## src/rtl/esfa_cmd_sequencer_pkg.sv

```systemverilog
// Shared constants for the ESFA command sequencer: core selector codes,
// opcodes, FSM state encoding and micro-program lengths.
package esfa_pkg;

  localparam logic [3:0] SEL_LOOKUP = 4'd1;
  localparam logic [3:0] SEL_CODE   = 4'd2;
  localparam logic [3:0] SEL_COMMIT = 4'd3;
  localparam logic [3:0] SEL_AVAIL  = 4'd5;
  localparam logic [3:0] SEL_RANK   = 4'd6;
  localparam logic [3:0] SEL_HOLD   = 4'd8;

  localparam logic [1:0] OP_READ    = 2'b00;
  localparam logic [1:0] OP_UPDATE  = 2'b01;
  localparam logic [1:0] OP_ALLOC   = 2'b10;
  localparam logic [1:0] OP_ILLEGAL = 2'b11;

  localparam int unsigned LEN_READ   = 2;
  localparam int unsigned LEN_ALLOC  = 1;
  localparam int unsigned LEN_UPDATE = 4;

  typedef enum logic [1:0] {
    ST_IDLE = 2'd0,
    ST_STEP = 2'd1,
    ST_RESP = 2'd2
  } state_t;

endpackage

```

## src/rtl/esfa_cmd_sequencer_if.sv

```systemverilog
// Command, response and core-facing buses of the sequencer. The sequencer
// is the slave of the command stream; the environment/core side is master.
interface esfa_cmd_sequencer_if #(
  parameter int DATA_W = 8
) ();
  logic              cmd_valid;
  logic              cmd_ready;
  logic [1:0]        cmd_op;
  logic [DATA_W-1:0] cmd_handle;
  logic [DATA_W-1:0] cmd_index;
  logic [DATA_W-1:0] cmd_value;
  logic              rsp_valid;
  logic              rsp_ready;
  logic              rsp_ok;
  logic              rsp_err;
  logic [DATA_W-1:0] rsp_value;
  logic [DATA_W-1:0] core_queried_handle;
  logic [DATA_W-1:0] core_new_index;
  logic [DATA_W-1:0] core_new_value;
  logic [DATA_W-1:0] core_selector;
  logic              core_result_bool;
  logic [DATA_W-1:0] core_result_value;

  modport slave (
    input  cmd_valid, cmd_op, cmd_handle, cmd_index, cmd_value, rsp_ready,
           core_result_bool, core_result_value,
    output cmd_ready, rsp_valid, rsp_ok, rsp_err, rsp_value,
           core_queried_handle, core_new_index, core_new_value, core_selector
  );

  modport master (
    output cmd_valid, cmd_op, cmd_handle, cmd_index, cmd_value, rsp_ready,
           core_result_bool, core_result_value,
    input  cmd_ready, rsp_valid, rsp_ok, rsp_err, rsp_value,
           core_queried_handle, core_new_index, core_new_value, core_selector
  );
endinterface

```

## src/rtl/esfa_cmd_sequencer_uop_rom.sv

```systemverilog
// Micro-program table: maps (opcode, step) to the core selector plus the
// flags that tell the sequencer how to treat the results of that step.
module esfa_uop_rom
  import esfa_pkg::*;
(
  input  logic [1:0] op,
  input  logic [1:0] step,
  output logic [3:0] sel,
  output logic       last_step,
  output logic       capture_as_result,
  output logic       abort_check
);

  always_comb begin
    sel               = SEL_HOLD;
    last_step         = 1'b1;
    capture_as_result = 1'b0;
    abort_check       = 1'b0;
    case (op)
      OP_READ: begin
        last_step = (step == 2'(LEN_READ - 1));
        case (step)
          2'd0: sel = SEL_CODE;
          2'd1: begin
            sel               = SEL_LOOKUP;
            capture_as_result = 1'b1;
          end
          default: sel = SEL_HOLD;
        endcase
      end
      OP_ALLOC: begin
        last_step = (step == 2'(LEN_ALLOC - 1));
        if (step == 2'd0) begin
          sel               = SEL_AVAIL;
          capture_as_result = 1'b1;
        end
      end
      OP_UPDATE: begin
        last_step = (step == 2'(LEN_UPDATE - 1));
        case (step)
          2'd0: sel = SEL_CODE;
          // Free-slot probe: its handle becomes the response value, and a
          // false result means the array is full and the update aborts.
          2'd1: begin
            sel               = SEL_AVAIL;
            capture_as_result = 1'b1;
            abort_check       = 1'b1;
          end
          2'd2: sel = SEL_RANK;
          default: sel = SEL_COMMIT;
        endcase
      end
      default: sel = SEL_HOLD;
    endcase
  end

endmodule

```

## src/rtl/esfa_cmd_sequencer.sv

```systemverilog
// Expands READ/UPDATE/ALLOC commands into timed core selector micro-ops and
// returns one response per command; one command in flight at a time.
module esfa_cmd_sequencer
  import esfa_pkg::*;
#(
  parameter int STEP_CYCLES = 2,
  parameter int DATA_W      = 8
) (
  input  logic                clk,
  input  logic                reset,
  esfa_cmd_sequencer_if.slave bus,
  output logic                busy
);

  state_t            state, state_nxt;
  logic [1:0]        op_r;
  logic [1:0]        step;
  logic [3:0]        cnt;
  logic [DATA_W-1:0] handle_r, index_r, value_r;
  logic              rsp_ok_r, rsp_err_r;
  logic [DATA_W-1:0] rsp_value_r;

  logic [3:0] rom_sel;
  logic       rom_last, rom_capture, rom_abort_check;
  logic       accept, sample, abort;

  esfa_uop_rom u_rom (
    .op                (op_r),
    .step              (step),
    .sel               (rom_sel),
    .last_step         (rom_last),
    .capture_as_result (rom_capture),
    .abort_check       (rom_abort_check)
  );

  assign accept = bus.cmd_valid && (state == ST_IDLE);
  assign sample = (state == ST_STEP) && (cnt == 4'(STEP_CYCLES - 1));
  assign abort  = sample && rom_abort_check && !bus.core_result_bool;

  always_ff @(posedge clk) begin
    if (!reset) state <= ST_IDLE;
    else        state <= state_nxt;
  end

  always_comb begin
    state_nxt         = state;
    bus.cmd_ready     = 1'b0;
    bus.rsp_valid     = 1'b0;
    bus.core_selector = DATA_W'(SEL_HOLD);
    busy              = 1'b1;
    case (state)
      ST_IDLE: begin
        bus.cmd_ready = 1'b1;
        busy          = 1'b0;
        if (accept) state_nxt = (bus.cmd_op == OP_ILLEGAL) ? ST_RESP : ST_STEP;
      end
      ST_STEP: begin
        bus.core_selector = DATA_W'(rom_sel);
        if (sample && (rom_last || abort)) state_nxt = ST_RESP;
      end
      ST_RESP: begin
        bus.rsp_valid = 1'b1;
        if (bus.rsp_ready) state_nxt = ST_IDLE;
      end
      default: state_nxt = ST_IDLE;
    endcase
  end

  // Operand latch, step/cycle counters and result capture.
  always_ff @(posedge clk) begin
    if (!reset) begin
      op_r        <= OP_READ;
      step        <= 2'd0;
      cnt         <= 4'd0;
      handle_r    <= '0;
      index_r     <= '0;
      value_r     <= '0;
      rsp_ok_r    <= 1'b0;
      rsp_err_r   <= 1'b0;
      rsp_value_r <= '0;
    end else if (accept) begin
      op_r      <= bus.cmd_op;
      handle_r  <= bus.cmd_handle;
      index_r   <= bus.cmd_index;
      value_r   <= bus.cmd_value;
      step      <= 2'd0;
      cnt       <= 4'd0;
      rsp_err_r <= (bus.cmd_op == OP_ILLEGAL);
      if (bus.cmd_op == OP_ILLEGAL) begin
        rsp_ok_r    <= 1'b0;
        rsp_value_r <= '0;
      end
    end else if (state == ST_STEP) begin
      if (sample) begin
        cnt <= 4'd0;
        if (rom_capture) rsp_value_r <= bus.core_result_value;
        if (abort) begin
          rsp_ok_r    <= 1'b0;
          rsp_value_r <= '0;
        end else if (rom_last) begin
          rsp_ok_r <= bus.core_result_bool;
        end else begin
          step <= step + 2'd1;
        end
      end else begin
        cnt <= cnt + 4'd1;
      end
    end
  end

  assign bus.rsp_ok              = rsp_ok_r;
  assign bus.rsp_err             = rsp_err_r;
  assign bus.rsp_value           = rsp_value_r;
  assign bus.core_queried_handle = handle_r;
  assign bus.core_new_index      = index_r;
  assign bus.core_new_value      = value_r;

endmodule

```

## src/flat_wrapper.sv

```systemverilog
// flat-port wrapper written by rule: the top's interface ports become plain ports
module esfa_cmd_sequencer_flat import esfa_pkg::*;
#(
  parameter int STEP_CYCLES = 2,
  parameter int DATA_W      = 8
)
  (clk, reset, busy, bus_cmd_valid, bus_cmd_op, bus_cmd_handle, bus_cmd_index, bus_cmd_value, bus_rsp_ready, bus_core_result_bool, bus_core_result_value, bus_cmd_ready, bus_rsp_valid, bus_rsp_ok, bus_rsp_err, bus_rsp_value, bus_core_queried_handle, bus_core_new_index, bus_core_new_value, bus_core_selector);
  esfa_cmd_sequencer_if #(.DATA_W(DATA_W)) bus_i ();
  input  logic clk;
  input  logic reset;
  output logic busy;
  input wire logic [$bits(bus_i.cmd_valid)-1:0] bus_cmd_valid;
  input wire logic [$bits(bus_i.cmd_op)-1:0] bus_cmd_op;
  input wire logic [$bits(bus_i.cmd_handle)-1:0] bus_cmd_handle;
  input wire logic [$bits(bus_i.cmd_index)-1:0] bus_cmd_index;
  input wire logic [$bits(bus_i.cmd_value)-1:0] bus_cmd_value;
  input wire logic [$bits(bus_i.rsp_ready)-1:0] bus_rsp_ready;
  input wire logic [$bits(bus_i.core_result_bool)-1:0] bus_core_result_bool;
  input wire logic [$bits(bus_i.core_result_value)-1:0] bus_core_result_value;
  output wire logic [$bits(bus_i.cmd_ready)-1:0] bus_cmd_ready;
  output wire logic [$bits(bus_i.rsp_valid)-1:0] bus_rsp_valid;
  output wire logic [$bits(bus_i.rsp_ok)-1:0] bus_rsp_ok;
  output wire logic [$bits(bus_i.rsp_err)-1:0] bus_rsp_err;
  output wire logic [$bits(bus_i.rsp_value)-1:0] bus_rsp_value;
  output wire logic [$bits(bus_i.core_queried_handle)-1:0] bus_core_queried_handle;
  output wire logic [$bits(bus_i.core_new_index)-1:0] bus_core_new_index;
  output wire logic [$bits(bus_i.core_new_value)-1:0] bus_core_new_value;
  output wire logic [$bits(bus_i.core_selector)-1:0] bus_core_selector;
  assign bus_i.cmd_valid = bus_cmd_valid;
  assign bus_i.cmd_op = bus_cmd_op;
  assign bus_i.cmd_handle = bus_cmd_handle;
  assign bus_i.cmd_index = bus_cmd_index;
  assign bus_i.cmd_value = bus_cmd_value;
  assign bus_i.rsp_ready = bus_rsp_ready;
  assign bus_i.core_result_bool = bus_core_result_bool;
  assign bus_i.core_result_value = bus_core_result_value;
  assign bus_cmd_ready = bus_i.cmd_ready;
  assign bus_rsp_valid = bus_i.rsp_valid;
  assign bus_rsp_ok = bus_i.rsp_ok;
  assign bus_rsp_err = bus_i.rsp_err;
  assign bus_rsp_value = bus_i.rsp_value;
  assign bus_core_queried_handle = bus_i.core_queried_handle;
  assign bus_core_new_index = bus_i.core_new_index;
  assign bus_core_new_value = bus_i.core_new_value;
  assign bus_core_selector = bus_i.core_selector;
  esfa_cmd_sequencer #(.STEP_CYCLES(STEP_CYCLES), .DATA_W(DATA_W)) u_core (.clk(clk), .reset(reset), .bus(bus_i), .busy(busy));
endmodule
```

## config.mk

```make
export PLATFORM = ihp-sg13g2
export DESIGN_NAME = esfa_cmd_sequencer_flat
export DESIGN_NICKNAME = d
export VERILOG_FILES = /design/src/rtl/esfa_cmd_sequencer_pkg.sv /design/src/rtl/esfa_cmd_sequencer_if.sv /design/src/rtl/esfa_cmd_sequencer_uop_rom.sv /design/src/rtl/esfa_cmd_sequencer.sv /design/src/flat_wrapper.sv
export SDC_FILE = /design/constraint.sdc
export NUM_CORES = 1
export LEC_CHECK = 0
export ABC_CLOCK_PERIOD_IN_PS = 1000
export BUFFER_PORTS_ARGS = -buffer_cell sg13g2_buf_2
export CORE_UTILIZATION = 46
export CTS_CLUSTER_DIAMETER = 60
export DETAILED_ROUTE_END_ITERATION = 10
export GPL_TIMING_DRIVEN = 0
export PLACE_DENSITY_LB_ADDON = 0.2
export SLEW_MARGIN = 5
export SYNTH_ARGS = -nofsm -noshare
export SYNTH_HDL_FRONTEND = slang
export SYNTH_SLANG_ARGS = --single-unit
```

## constraint.sdc

```tcl
create_clock -name clk -period 1 [get_ports clk]
set_input_delay 0.2 -clock clk [delete_from_list [all_inputs] [get_ports clk]]
set_output_delay 0.2 -clock clk [all_outputs]
set_load 0.005 [all_outputs]
```

# After elaboration in Yosys (flattened, before gate mapping)
# Cells that the tools add are included.
word_totals:
  ff_bits: 44
  word_cells: 79
op_classes:
  n_addsub: 2
  eq_ne: 13
  muxes: 31
  bitwise: 3
  reduce_logical: 20
ops:
  columns: ["cell", "n"]
  rows:
  - ["$mux 8", 6]
  - ["$mux 1", 12]
  - ["$mux 4", 3]
  - ["$pmux 4 s3", 1]
  - ["$reduce_and 4->1", 3]
  - ["$eq 2x2->1 const B", 5]
  - ["$pmux 3 s3", 1]
  - ["$mux 2", 4]
  - ["$pmux 4 s2", 1]
  - ["$eq 2x1->1 const B", 3]
  - ["$logic_not 2->1", 3]
  - ["$pmux 2 s3", 1]
  - ["$reduce_bool 3->1", 2]
  - ["$logic_and 1x1->1", 5]
  - ["$add 4x1->4 const B", 1]
  - ["$eq 4x1->1 const B", 1]
  - ["$ne 2x1->1 const B", 2]
  - ["$ne 2x2->1 const B", 2]
  - ["$reduce_bool 2->1", 2]
  - ["$reduce_or 2->1", 2]
  - ["$not 1->1", 3]
  - ["$pmux 1 s3", 1]
  - ["$reduce_and 3->1", 1]
  - ["$add 2x1->2 const B", 1]
  - ["3 further kinds", 3]

# Longest topological paths before layout
# Gate-level depths: netlist of the first run.
depth:
  depth_word: 9
  mapped_depth: 8

# Modules after synthesis
# A second synthesis of the first run with hierarchy kept.
unflattened:
  hier_cells: 249
  hier_area_um2: 4093.3
by_module_without_submodules:
  columns: ["module", "instances", "cells_each", "area_per_inst_um2"]
  rows:
  - ["esfa_cmd_sequencer", 1, 226, 3871.9]
  - ["esfa_uop_rom", 1, 23, 221.4]

# Worst setup path before layout of the first run
# Ideal clock, no wire load.
synth_timing:
  path_type: "flip-flop to flip-flop"
  startpoint: "register u_core.state[0]"
  endpoint: "register u_core.rsp_value_r[5], in the netlist u_core.bus.rsp_value[5]"
  arrival_time_ns: 0.934
  t_required_ns: 0.873
  slack_ns: -0.061
  path_stages_with_launch: 9
  path_buffers: 2
  cell_sequence: "dfrbpq_1 > or2_1 > inv_2 > nand4_1 > o21ai_1 > buf_2 > buf_8 > nand3_1 > o21ai_1"
synth_between:
  elab_chain_len: 8
  word_cells_on_any_way: 15
  classes_between: "2 x eq/ne; 4 x mux; 9 x reduce/logical"
synth_lines:
  columns: ["item", "line", "rtl"]
  rows:
  - ["start: declaration", "esfa_cmd_sequencer.sv:15", "state_t state, state_nxt;"]
  - ["start signal: assignment", "esfa_cmd_sequencer.sv:42", "else state <= state_nxt;"]
  - ["$eq 2x1->1", "esfa_cmd_sequencer.sv:37, esfa_cmd_sequencer.sv:93", null]
  - ["$logic_and 1x1->1", "esfa_cmd_sequencer.sv:37", "assign sample = (state == ST_STEP) && (cnt == 4'(STEP_CYCLES - 1));"]
  - ["$logic_and 1x1->1 (2 in a row)", "esfa_cmd_sequencer.sv:38", "assign abort = sample && rom_abort_check && !bus.core_result_bool;"]
  - ["$mux 8", "esfa_cmd_sequencer.sv:97", "if (abort) begin"]
  - ["$mux 8", "esfa_cmd_sequencer.sv:94", "if (sample) begin"]
  - ["$mux 8", "esfa_cmd_sequencer.sv:93", "end else if (state == ST_STEP) begin"]
  - ["$mux 8", "esfa_cmd_sequencer.sv:81", "end else if (accept) begin"]
  - ["end signal: assignment", "esfa_cmd_sequencer.sv:96", "if (rom_capture) rsp_value_r <= bus.core_result_value;"]
  - ["end: declaration", "esfa_cmd_sequencer.sv:21", "logic [DATA_W-1:0] rsp_value_r;"]
# Parallel ways exist; a longest one is shown, timed or not. The select of a mux whose other input is x is not followed.
# A chain may end at the register's enable or synchronous reset.

# Worst setup path in the final report of the first run
layout_timing:
  startpoint: "register u_core.step[0]"
  endpoint: "register u_core.rsp_value_r[4], in the netlist u_core.bus.rsp_value[4]"
layout_between:
  elab_chain_len: 9
  word_cells_on_any_way: 14
  classes_between: "1 x eq/ne; 8 x mux; 5 x reduce/logical"
layout_lines:
  columns: ["item", "line", "rtl"]
  rows:
  - ["start: declaration", "esfa_cmd_sequencer.sv:17", "logic [1:0] step;"]
  - ["start signal: assignment", "esfa_cmd_sequencer.sv:103", "step <= step + 2'd1;"]
  - ["$eq 2x1->1", "esfa_cmd_sequencer_uop_rom.sv:22, esfa_cmd_sequencer_uop_rom.sv:40", null]
  - ["$mux 1", "esfa_cmd_sequencer_uop_rom.sv:22, esfa_cmd_sequencer_uop_rom.sv:40", null]
  - ["$mux 1", "esfa_cmd_sequencer_uop_rom.sv:19", "case (op)"]
  - ["$logic_and 1x1->1 (2 in a row)", "esfa_cmd_sequencer.sv:38", null]
  - ["$mux 8", "esfa_cmd_sequencer.sv:97", null]
  - ["$mux 8", "esfa_cmd_sequencer.sv:94", null]
  - ["$mux 8", "esfa_cmd_sequencer.sv:93", null]
  - ["$mux 8", "esfa_cmd_sequencer.sv:81", null]
# Parallel ways exist; a longest one is shown, timed or not. The select of a mux whose other input is x is not followed.

==> results.md, run 1 <==
* Worst hold path type: in2reg
* Clock share of power at 20.4%
* Max Cap Violations at 0
* Max_slew headroom at 89.7%
* Metal4 WL at 547 um
* TritonRoute pass-1 iters at 4
* CTS Hold Bufs at 0
* Area of the die at 16,000 um^2
* CP startpoint kind: register
* Routability congestion estimate at 0.519
* Mapped cell area at 3860 um^2
* Port Buffer Count at 79
* Synth-to-layout area growth at 59.4%
* I/O pin count at 84
* Final Worst Setup Slack at -128 ps
* Filler instances at 342
* Initial Util at 48.7%
* Initial DRC count at 220
* NetSw at 0.751 mW
* Placed Area at 5030 um^2
* TAP cells at 0
* DR WL Metal3 at 3980 um
* Global-route wire length before repair at 15,700 um
* Most frequent cells in the layout: buf_2, buf_1, tiehi
* Max VDD drop at 0.00546 V
* Largest net degree at the start of global routing at 9
* Clock Skews at 7.35 ps
* Skew-Pair Late Insertion Delay at 240 ps
* Vias in the first global route at 2,302
* Critical Path RT at 1100 ps
* Metal2 wire length at 5620 um
* Crit path kind: reg2reg
* Setup TNS at -1770 ps
* Clock Sinks at 44
* Final Max Slew Viols at 0
* Status: finished, violations left
* Gr ovfl total at 0
* Vias per inst at 5.23
* Post-layout nets at 467
* Switching Fraction at 19.0%
* # setup viols final at 19
* Min Tclk post-route at 1130 ps
* CP Data Arrival Time at 1230 ps
* Clock tree buffer depth at 2
* RSZ-0062 raised after global routing: yes
* Syn Inst Count at 238
* PwrDens at 643 nW/um^2
* Slowest stage cell, crit path: dfrbpq_2
* Slew @ Worst Pin at 259 ps
* Post-synthesis sequential area ratio at 55.8%
* Antenna Cells at 0
* Part of the power in combinational logic at 16.0%
* Clk slew on worst S/H paths at 50 ps
* Design area at 6150 um^2
* Avg Cell Area, Syn at 16.2 um^2
* Yosys cell types at 30
* Final period util at 113%
* CP most frequent cell: o21ai_1
* Root Driver: buf_4
* R2r setup slk at -130 ps
* Synth warnings at 1
* CP max stage delay at 240 ps
* DRC at 0
* Vert. Die Dim at 127 um
* Internal at 3.21 mW
* Fin Hold WS at 137 ps
* Overall Global Routing Usage at 9.02%
* Leakage power at 159 nW
* Crit end category: register
* Crit-path cells: nor2_2 -> buf_1 -> a21oi_1 -> o21ai_1 -> buf_2 -> buf_8 -> nand3_1 -> o21ai_1
* Core Area at 7930 um^2
* Ys flop type: dfrbpq_1
* Top layer in use: Metal5
* Seq cells post-synth at 44
* Commonest non-fill, non-tap cell in the layout: buf_2
* Layout cell share with drive strength beyond 1 at 41.3%
* FMAX at 0.886 GHz
* Dpl hpwl at 6880 um
* Sequential Power Share at 63.6%
* Hold violation total from the final report at 0
* Number of max-fanout violations in the final report at 0
* Initial antenna violation count at 0
* Clock buffer count from CTS at 9
* Failing checks: negative setup slack
* Vias at 2,264
* Row cnt at 23
* CTS tree: built
* CTS H-tree lvls at 3
* Post-detailed-route count of antenna-violating nets at 0
* Drt total wl at 10,200 um
* Critical-path maximum fanout at 8
* Chip width at 127 um
* Drt wl/cell at 23.4 um
-- synth_stat cells (all sizes together), types with 2 or more instances --
master,count,area (um^2)
xor2,2,29.0
buf,20,165
nor2,11,79.8
nor3,3,27.2
nand3,39,354
o21ai,13,118
a21oi,35,323
a21o,2,25.4
dfrbpq,44,2160
nand2,39,287
xnor2,3,43.5
nand4,3,32.7
nand2b,3,27.2
nor2b,7,67.1
inv,5,29.0
-- metal layers --
layer / global-route usage, % / vias to the layer above
Metal1: - / 1182
Metal4: 0.327 / 2
Metal5: 0 / -
Metal3: 12.8 / 80
Metal2: 24.5 / 1000
-- power groups by stage --
stage               logic (mW)  registers (mW)  clock network (mW)
floorplan                0.188            2.54                   0
global route             0.693            2.52               0.905
global placement         0.354            2.54                   0
CTS                      0.620            2.51               0.826
finish                   0.635            2.52               0.806
detailed placement       0.382            2.54                   0
-- kinds of logic after synthesis --
| logic type | count (synthesis) | synth area share [%] |
|---|---|---|
| buf+inv | 25 | 5.03 |
| flops | 44 | 55.8 |
| simple gates | 111 | 24.4 |
| xor+xnor | 5 | 1.88 |
| compound gates | 51 | 12.5 |
| other cells | 2 | 0.376 |
-- area by class of cell --
cell class              count  area [um^2]  share of cell area, %
repair buffers            135         1430                   23.2
flip-flops and latches     44         2170                   35.2
inverters                   5         30.8                  0.501
clock inverters             4         21.8                  0.354
clock buffers              12          152                   2.48
tie cells                  48          348                   5.66
multi-input cells         167         1720                   28.0
plain buffers              18          281                   4.57
-- worst max-delay path, delay by kind of cell, from the launching register on --
kind / cells / cell delay, ps
buf+inv: 3 / 320
flops: 1 / 240
simple gates: 2 / 150
compound gates: 3 / 290
-- registers in the layout (all words and copies together), names as in the netlist --
signal	cells
u_core.bus.core_new_index	8
u_core.bus.core_new_value	8
u_core.bus.core_queried_handle	8
u_core.bus.rsp_value	8
u_core.cnt	4
u_core.op_r	2
u_core.state	2
u_core.step	2
u_core.bus.rsp_err	1
u_core.bus.rsp_ok	1
-- final timing paths --
kind | to | startpoint | cells past startpoint
max reg2reg | u_core.bus.rsp_value[4] | u_core.step[0] | 8
min reg2reg | u_core.bus.rsp_value[3] | u_core.bus.rsp_value[3] | 2
max | u_core.bus.rsp_value[4] | u_core.step[0] | 8
min | u_core.bus.core_new_index[5] | bus_cmd_index[5] | 3
-- through the flow --
step,utilization (%),setup slack [ps],total power [mW],cells
after floorplan,-,-23.1,2.72,284
after global placement,62.0,-224,2.89,363
after detailed placement,63.4,-461,2.92,379
after CTS,76.6,-84.0,3.96,426
after global routing,77.6,-214,4.12,433
final,77.6,-128,3.96,433
-- what timing repair did --
action                     CTS  global route
setup endpoints to repair   43            46
gates resized for setup     94            18
pin swaps                   40             6
setup buffers               33            10
Note: power is estimated with default switching activity, not from simulation.
==> run 2: changes to the inputs <==
Settings changed: GPL_TIMING_DRIVEN 0 to 1, SYNTH_HIERARCHICAL set to 1.
==> run 2 against run 1 <==
  * Cell count fell by 0.69%
  * Via count fell by 4.4%
  * Combinational power fell by 26%
  * Worst setup slack got worse by 140 ps
  * Clock skew fell by 1.1 ps
  * Count of clock-buffer cells in the layout fell by 3
  * Largest cell class unchanged
  * Global-route usage fell by 1.5 points
  * First-iteration DRC count fell by 39%
  * The run still ends with negative setup slack unresolved
  * Synthesized cell count rose by 4.6%
  * Clock power fell by 6.6%
  * Die area rose by 4.3%
==> results.md, run 2 <==
* Worst hold path type: in2reg
* Gr ovfl total at 0 (unchanged)
* Largest family of logic cells by synthesized area: simple AND/OR/NAND/NOR gates
* Most frequent cells in the layout: buf_2, nand2_1, tiehi
* Vias at 2,164 (-4.4%)
* Min Tclk post-route at 1270 ps (+142 ps)
* Commonest cells in the synthesized netlist: nand2_1, dfrbpq_1, a21oi_1
* Routability congestion estimate at 0.507 (-2.4%)
* Initial DRC count at 135 (-39%)
* Clk slew on worst S/H paths at 50 ps (about the same)
* Seq cells post-synth at 44 (unchanged)
* Failing checks: negative setup slack
* Placed Area at 5420 um^2 (+7.8%)
* Row cnt at 24 (+4.3%)
* Leading area contributor after synthesis: dfrbpq_1
* Worst slack at placement at -92.1 ps (+369 ps)
* Vias in the first global route at 2,246 (-2.4%)
* Critical Path RT at 1120 ps (+20 ps)
* Initial antenna violation count at 0 (unchanged)
* # setup viols final at 17 (-2)
* Drt total wl at 9180 um (-9.6%)
* CTS H-tree lvls at 3 (unchanged)
* Core Area at 8490 um^2 (+7.1%)
* Metal2 wire length at 5100 um (-9.2%)
* Ys flop type: dfrbpq_1
* Critical-path maximum fanout at 8 (unchanged)
* TAP cells at 0 (unchanged)
* Initial Util at 48.2% (-0.49 points)
* Drt wl/cell at 21.3 um (-8.9%)
* Layout cell share with drive strength beyond 1 at 31.9% (-9.5 points)
* Number of max-fanout violations in the final report at 0 (unchanged)
* Placed cells at 401 (+5.8%)
* Port Buffer Count at 79 (unchanged)
* Max Cap Violations at 0 (unchanged)
* PwrDens at 637 nW/um^2 (-0.85%)
* Post-detailed-route count of antenna-violating nets at 0 (unchanged)
* Clock buffer count from CTS at 9 (unchanged)
* Mapped cell area at 4090 um^2 (+6.0%)
* Root Driver: buf_4
* Non-Filler Instances at 430 (-0.69%)
* Final Max Slew Viols at 0 (unchanged)
* Antenna Cells at 0 (unchanged)
* Metal4 WL at 191 um (-65%)
* I/O pin count at 84 (unchanged)
* FMAX at 0.788 GHz (-11%)
* Largest net degree at the start of global routing at 9 (unchanged)
* Hold violation total from the final report at 0 (unchanged)
* Synth-to-layout area growth at 42.3%
* Top layer in use: Metal4
* Post-layout nets at 467 (unchanged)
* Mux contribution to synthesized area at 4.43% (+4.4 points)
* Area contributors post-synth: dfrbpq_1, nand2_1, a21oi_1, mux2_1, and4_1
* Slew @ Worst Pin at 165 ps (-94.5 ps)
* Final period util at 127% (+14 points)
* Post-synthesis xor/xnor area fraction at 1.06% (-0.82 points)
* CP startpoint kind: register
* Vert. Die Dim at 129 um (+2.1%)
* Commonest non-fill, non-tap cell in the layout: buf_2
* DR WL Metal3 at 3890 um (-2.2%)
* Util after Layout at 68.6% (-9.0 points)
* Clock Sinks at 44 (unchanged)
* CP Data Arrival Time at 1390 ps (+160 ps)
* Design area at 5830 um^2 (-5.3%)
* Vias per inst at 5.03 (-3.8%)
* Max VDD drop at 0.0142 V (+160%)
* Syn Inst Count at 249 (+4.6%)
* Area of the die at 16,700 um^2 (+4.3%)
* Area share of the largest cell type after synthesis at 52.7% (-3.2 points)
* Chip width at 129 um (+2.1%)
* Crit end category: register
* Crit path kind: reg2reg
* Overall Global Routing Usage at 7.55% (-1.5 points)
* Final Worst Setup Slack at -270 ps (-142 ps)
* TritonRoute pass-1 iters at 4 (unchanged)
* DRC at 0 (unchanged)
* Setup TNS at -3700 ps (-1940 ps)
* Yosys cell types at 30 (unchanged)
* Synth warnings at 5 (+4)
* Most common cell in the netlist: nand2_1
* Global-route wire length before repair at 13,600 um (-13%)
* Clock Skews at 6.25 ps (-1.09 ps)
* Post-synthesis simple-gate area fraction at 27.6% (+3.2 points)
* Leakage power at 196 nW (+23%)
* Clock tree buffer depth at 2 (unchanged)
* Max_slew headroom at 93.4% (+3.8 points)
* Post-synthesis compound-gate area fraction at 8.87% (-3.6 points)
* CTS tree: built
* Dpl hpwl at 7080 um (+3.0%)
* RSZ-0062 raised after global routing: yes
* Status: finished, violations left
* Avg Cell Area, Syn at 16.4 um^2 (+1.3%)
* Post-synthesis sequential area ratio at 52.7% (-3.2 points)
* Skew-Pair Late Insertion Delay at 230 ps (about the same)
-- run 2: changes by cell type after synthesis, sizes merged, moves of 6 or more --
cell	change
and3	+8
and4	+8
mux2	+10
nand2	+19
nand2b	+6
nand3	-35
o21ai	-6
-- run 2: where the power goes --
group | switching (mW) | internal [mW] | total [mW]
logic | 0.229 | 0.237 | 0.467
registers | 0.0234 | 2.47 | 2.49
clock network | 0.410 | 0.343 | 0.753
-- run 2: final cells by class --
class | instances | area [um^2]
repair buffers | 141 | 1370
inverters | 5 | 29.0
multi-input cells | 179 | 1760
clock buffers | 9 | 131
tie cells | 48 | 348
fillers | 447 | 2670
clock inverters | 4 | 21.8
flip-flops and latches | 44 | 2160
-- run 2: kinds of logic (layout without fill, tap and decap cells) --
| group | count (synthesis) | in the layout |
|---|---|---|
| compound gates | 40 | 40 |
| flops | 44 | 44 |
| other cells | 2 | 48 |
| mux | 10 | 10 |
| simple gates | 126 | 126 |
| xor+xnor | 3 | 3 |
| buf+inv | 24 | 159 |
-- run 2: repair_timing --
action / in CTS / in global routing
hold buffers: 0 / 0
pin swaps: 6 / 6
setup buffers: 6 / 10
endpoints found under the setup margin: 21 / 37
gates resized for setup: 7 / 20
-- run 2: stage by stage --
stage          total power, mW  hold slack, ps
6_report                  3.71             134
5_1_grt                   3.86             104
4_1_cts                   3.68             125
3_5_place_dp              2.93             288
3_3_place_gp              2.92             284
2_1_floorplan             2.73             284
-- run 2: worst paths after layout --
kind / startpoint / endpoint / slack (ps) / depth (start not counted)
setup / recovery: u_core/step[0] / u_core/bus.rsp_value[6] / -270 / 9
hold / removal: bus_cmd_value[2] / u_core/bus.core_new_value[2] / 130 / 3
setup reg to reg: u_core/step[0] / u_core/bus.rsp_value[6] / -270 / 9
hold reg to reg: u_core/bus.core_new_value[3] / u_core/bus.core_new_value[3] / 300 / 2
-- run 2: routing by layer --
metal	global-route usage [%]	vias up
Metal5	0	-
Metal4	0.286	0
Metal1	-	1171
Metal2	19.2	945
Metal3	11.6	48
-- run 2: worst max-delay path, cell delays in order (launching register included) --
cell,delay (ps)
dfrbpq_2,210
buf_1,90
nand3b_1,120
buf_1,100
nor2_1,50
nor2b_2,130
nand4_1,120
buf_4,120
and4_1,90
mux2_1,110
==> run 3: changes to the inputs <==
Settings changed: ABC_CLOCK_PERIOD_IN_PS 1000 to 1610, CORE_UTILIZATION 46 to 55.
Clock period 1 ns to 1.61 ns, I/O delays scaled along.
==> run 3 against run 2 <==
  * The flow now finishes without violations
  * Critical path type is now reg2out
  * First-iteration DRC count decreased by 18%
  * Clock skew decreased by 1.7 ps
  * Die area decreased by 12%
  * Count of clock-buffer cells in the layout unchanged
  * Critical endpoint is now bus_core_selector[2]
  * Sequential power decreased by 38%
  * Power decreased by 40%
==> results.md, run 3 (synthesis results as in run 2) <==
* I/O pin count at 84 (unchanged)
* Max VDD drop at 0.0108 V (-24%)
* Final period util at 87.1%
* CP Data Arrival Time at 1080 ps (-310 ps)
* FMAX at 0.713 GHz
* Gr ovfl total at 0 (unchanged)
* Root Driver: buf_4
* Synth-to-layout area growth at 29.3%
* Vias in the first global route at 2,090 (-6.9%)
* DRC at 0 (unchanged)
* Status: finished clean
* CTS tree: built
* Post-layout nets at 429 (-8.1%)
* Max Cap Violations at 0 (unchanged)
* Largest net degree at the start of global routing at 9 (unchanged)
* Most frequent cells in the layout: buf_2, nand2_1, dfrbpq_1, tiehi, a21oi_1
* Max_slew headroom at 84.9% (-8.6 points)
* Dpl hpwl at 6650 um (-6.1%)
* Setup TNS at 0 ps (+3700 ps)
* Post-detailed-route count of antenna-violating nets at 0 (unchanged)
* Min Tclk post-route at 1400 ps
* PwrDens at 420 nW/um^2 (-34%)
* CTS Hold Bufs at 0 (unchanged)
* Clock Skews at 4.59 ps (-1.66 ps)
* Clock tree buffer depth at 2 (unchanged)
* Util after Layout at 74.1% (+5.5 points)
* Design area at 5290 um^2 (-9.1%)
* Crit-path cells: buf_1 -> nor2b_1 -> o21ai_1 -> nand2_1 -> and2_1 -> buf_2
* TAP cells at 0 (unchanged)
* Placed Area at 5140 um^2 (-5.1%)
* TritonRoute pass-1 iters at 4 (unchanged)
* Vias at 1,985 (-8.3%)
* Crit end category: primary output
* Slew @ Worst Pin at 379 ps (+214 ps)
* Global-route wire length before repair at 13,100 um (-4.0%)
* Post-CTS resize count at 0 (-7)
* Row cnt at 22 (-8.3%)
* Buffer count from post-CTS setup fixing at 0 (-6)
* Crit path kind: reg2out
* CP startpoint kind: register
* Port Buffer Count at 79 (unchanged)
* Initial DRC count at 111 (-18%)
* Critical Path RT at 1290 ps (+170 ps)
* Layout cell share with drive strength beyond 1 at 24.5% (-7.4 points)
* CP max stage delay at 210 ps (about the same)
* Fin Hold WS at 267 ps (+133 ps)
* Antenna Cells at 0 (unchanged)
* Chip width at 121 um (-6.2%)
* Drt wl/cell at 21.0 um (-1.8%)
* Initial antenna violation count at 0 (unchanged)
* Critical-path maximum fanout at 8 (unchanged)
* Initial Util at 57.3% (+9.1 points)
* # setup viols final at 0 (-17)
* Commonest non-fill, non-tap cell in the layout: buf_2
* Worst hold path type: in2reg
* Drt total wl at 8220 um (-10%)
* RSZ-0062 raised after global routing: no
* Routability congestion estimate at 0.514 (+1.4%)
* Slowest stage cell, crit path: dfrbpq_1
* Area of the die at 14,700 um^2 (-12%)
* Clock Sinks at 44 (unchanged)
* Hold violation total from the final report at 0 (unchanged)
* Overall Global Routing Usage at 7.97% (+0.42 points)
* CTS H-tree lvls at 3 (unchanged)
* Vias per inst at 5.06 (+0.62%)
* Vert. Die Dim at 121 um (-6.2%)
* Clk slew on worst S/H paths at 40 ps (about the same)
* Clock buffer count from CTS at 9 (unchanged)
* Final Max Slew Viols at 0 (unchanged)
* Number of max-fanout violations in the final report at 0 (unchanged)
* Skew-Pair Late Insertion Delay at 220 ps (about the same)
* Leakage power at 135 nW (-31%)
* Core Area at 7150 um^2 (-16%)
-- run 3: routing by layer --
metal	GRT usage, %	wire, um	up-vias
Metal5	0	0	-
Metal4	0	115	0
Metal3	11.8	3320	22
Metal2	21.2	4790	863
Metal1	-	-	1100
-- run 3: worst paths after layout --
| check | start | to | slack (ps) | cells past startpoint |
|---|---|---|---|---|
| worst max register to register | u_core/op_r[0] | u_core/bus.rsp_value[5] | 280 | 6 |
| worst max-delay path | u_core/step[0] | bus_core_selector[2] | 210 | 6 |
| worst min-delay path | bus_cmd_value[2] | u_core/bus.core_new_value[2] | 270 | 3 |
| worst min register to register | u_core/bus.rsp_err | u_core/bus.rsp_err | 300 | 2 |
-- run 3: layout make-up --
| class | instances | area, um^2 |
|---|---|---|
| fillers | 370 | 1850 |
| multi-input cells | 179 | 1720 |
| inverters | 5 | 29.0 |
| flip-flops and latches | 44 | 2160 |
| tie cells | 48 | 348 |
| clock buffers | 9 | 131 |
| clock inverters | 4 | 21.8 |
| repair buffers | 103 | 891 |
-- run 3: through the flow --
step                      setup WS (ps)  total power, mW  cells
after floorplan                     419             1.69    295
after global placement              339             1.78    379
after detailed placement            292             1.79    379
after CTS                           202             2.24    392
after global routing               77.7             2.32    392
final                               208             2.22    392
-- run 3: worst max-delay path: cells and delay by family, from the launching register on --
family | cells | cell delay, ps
buf+inv | 2 | 250
compound gates | 1 | 90
simple gates | 3 | 320
flops | 1 | 210
-- run 3: power breakdown --
part           total (mW)  internal, mW  switching [mW]
logic               0.219        0.0977           0.121
registers            1.55          1.53          0.0179
clock network       0.453         0.213           0.240
total                2.22          1.84           0.379
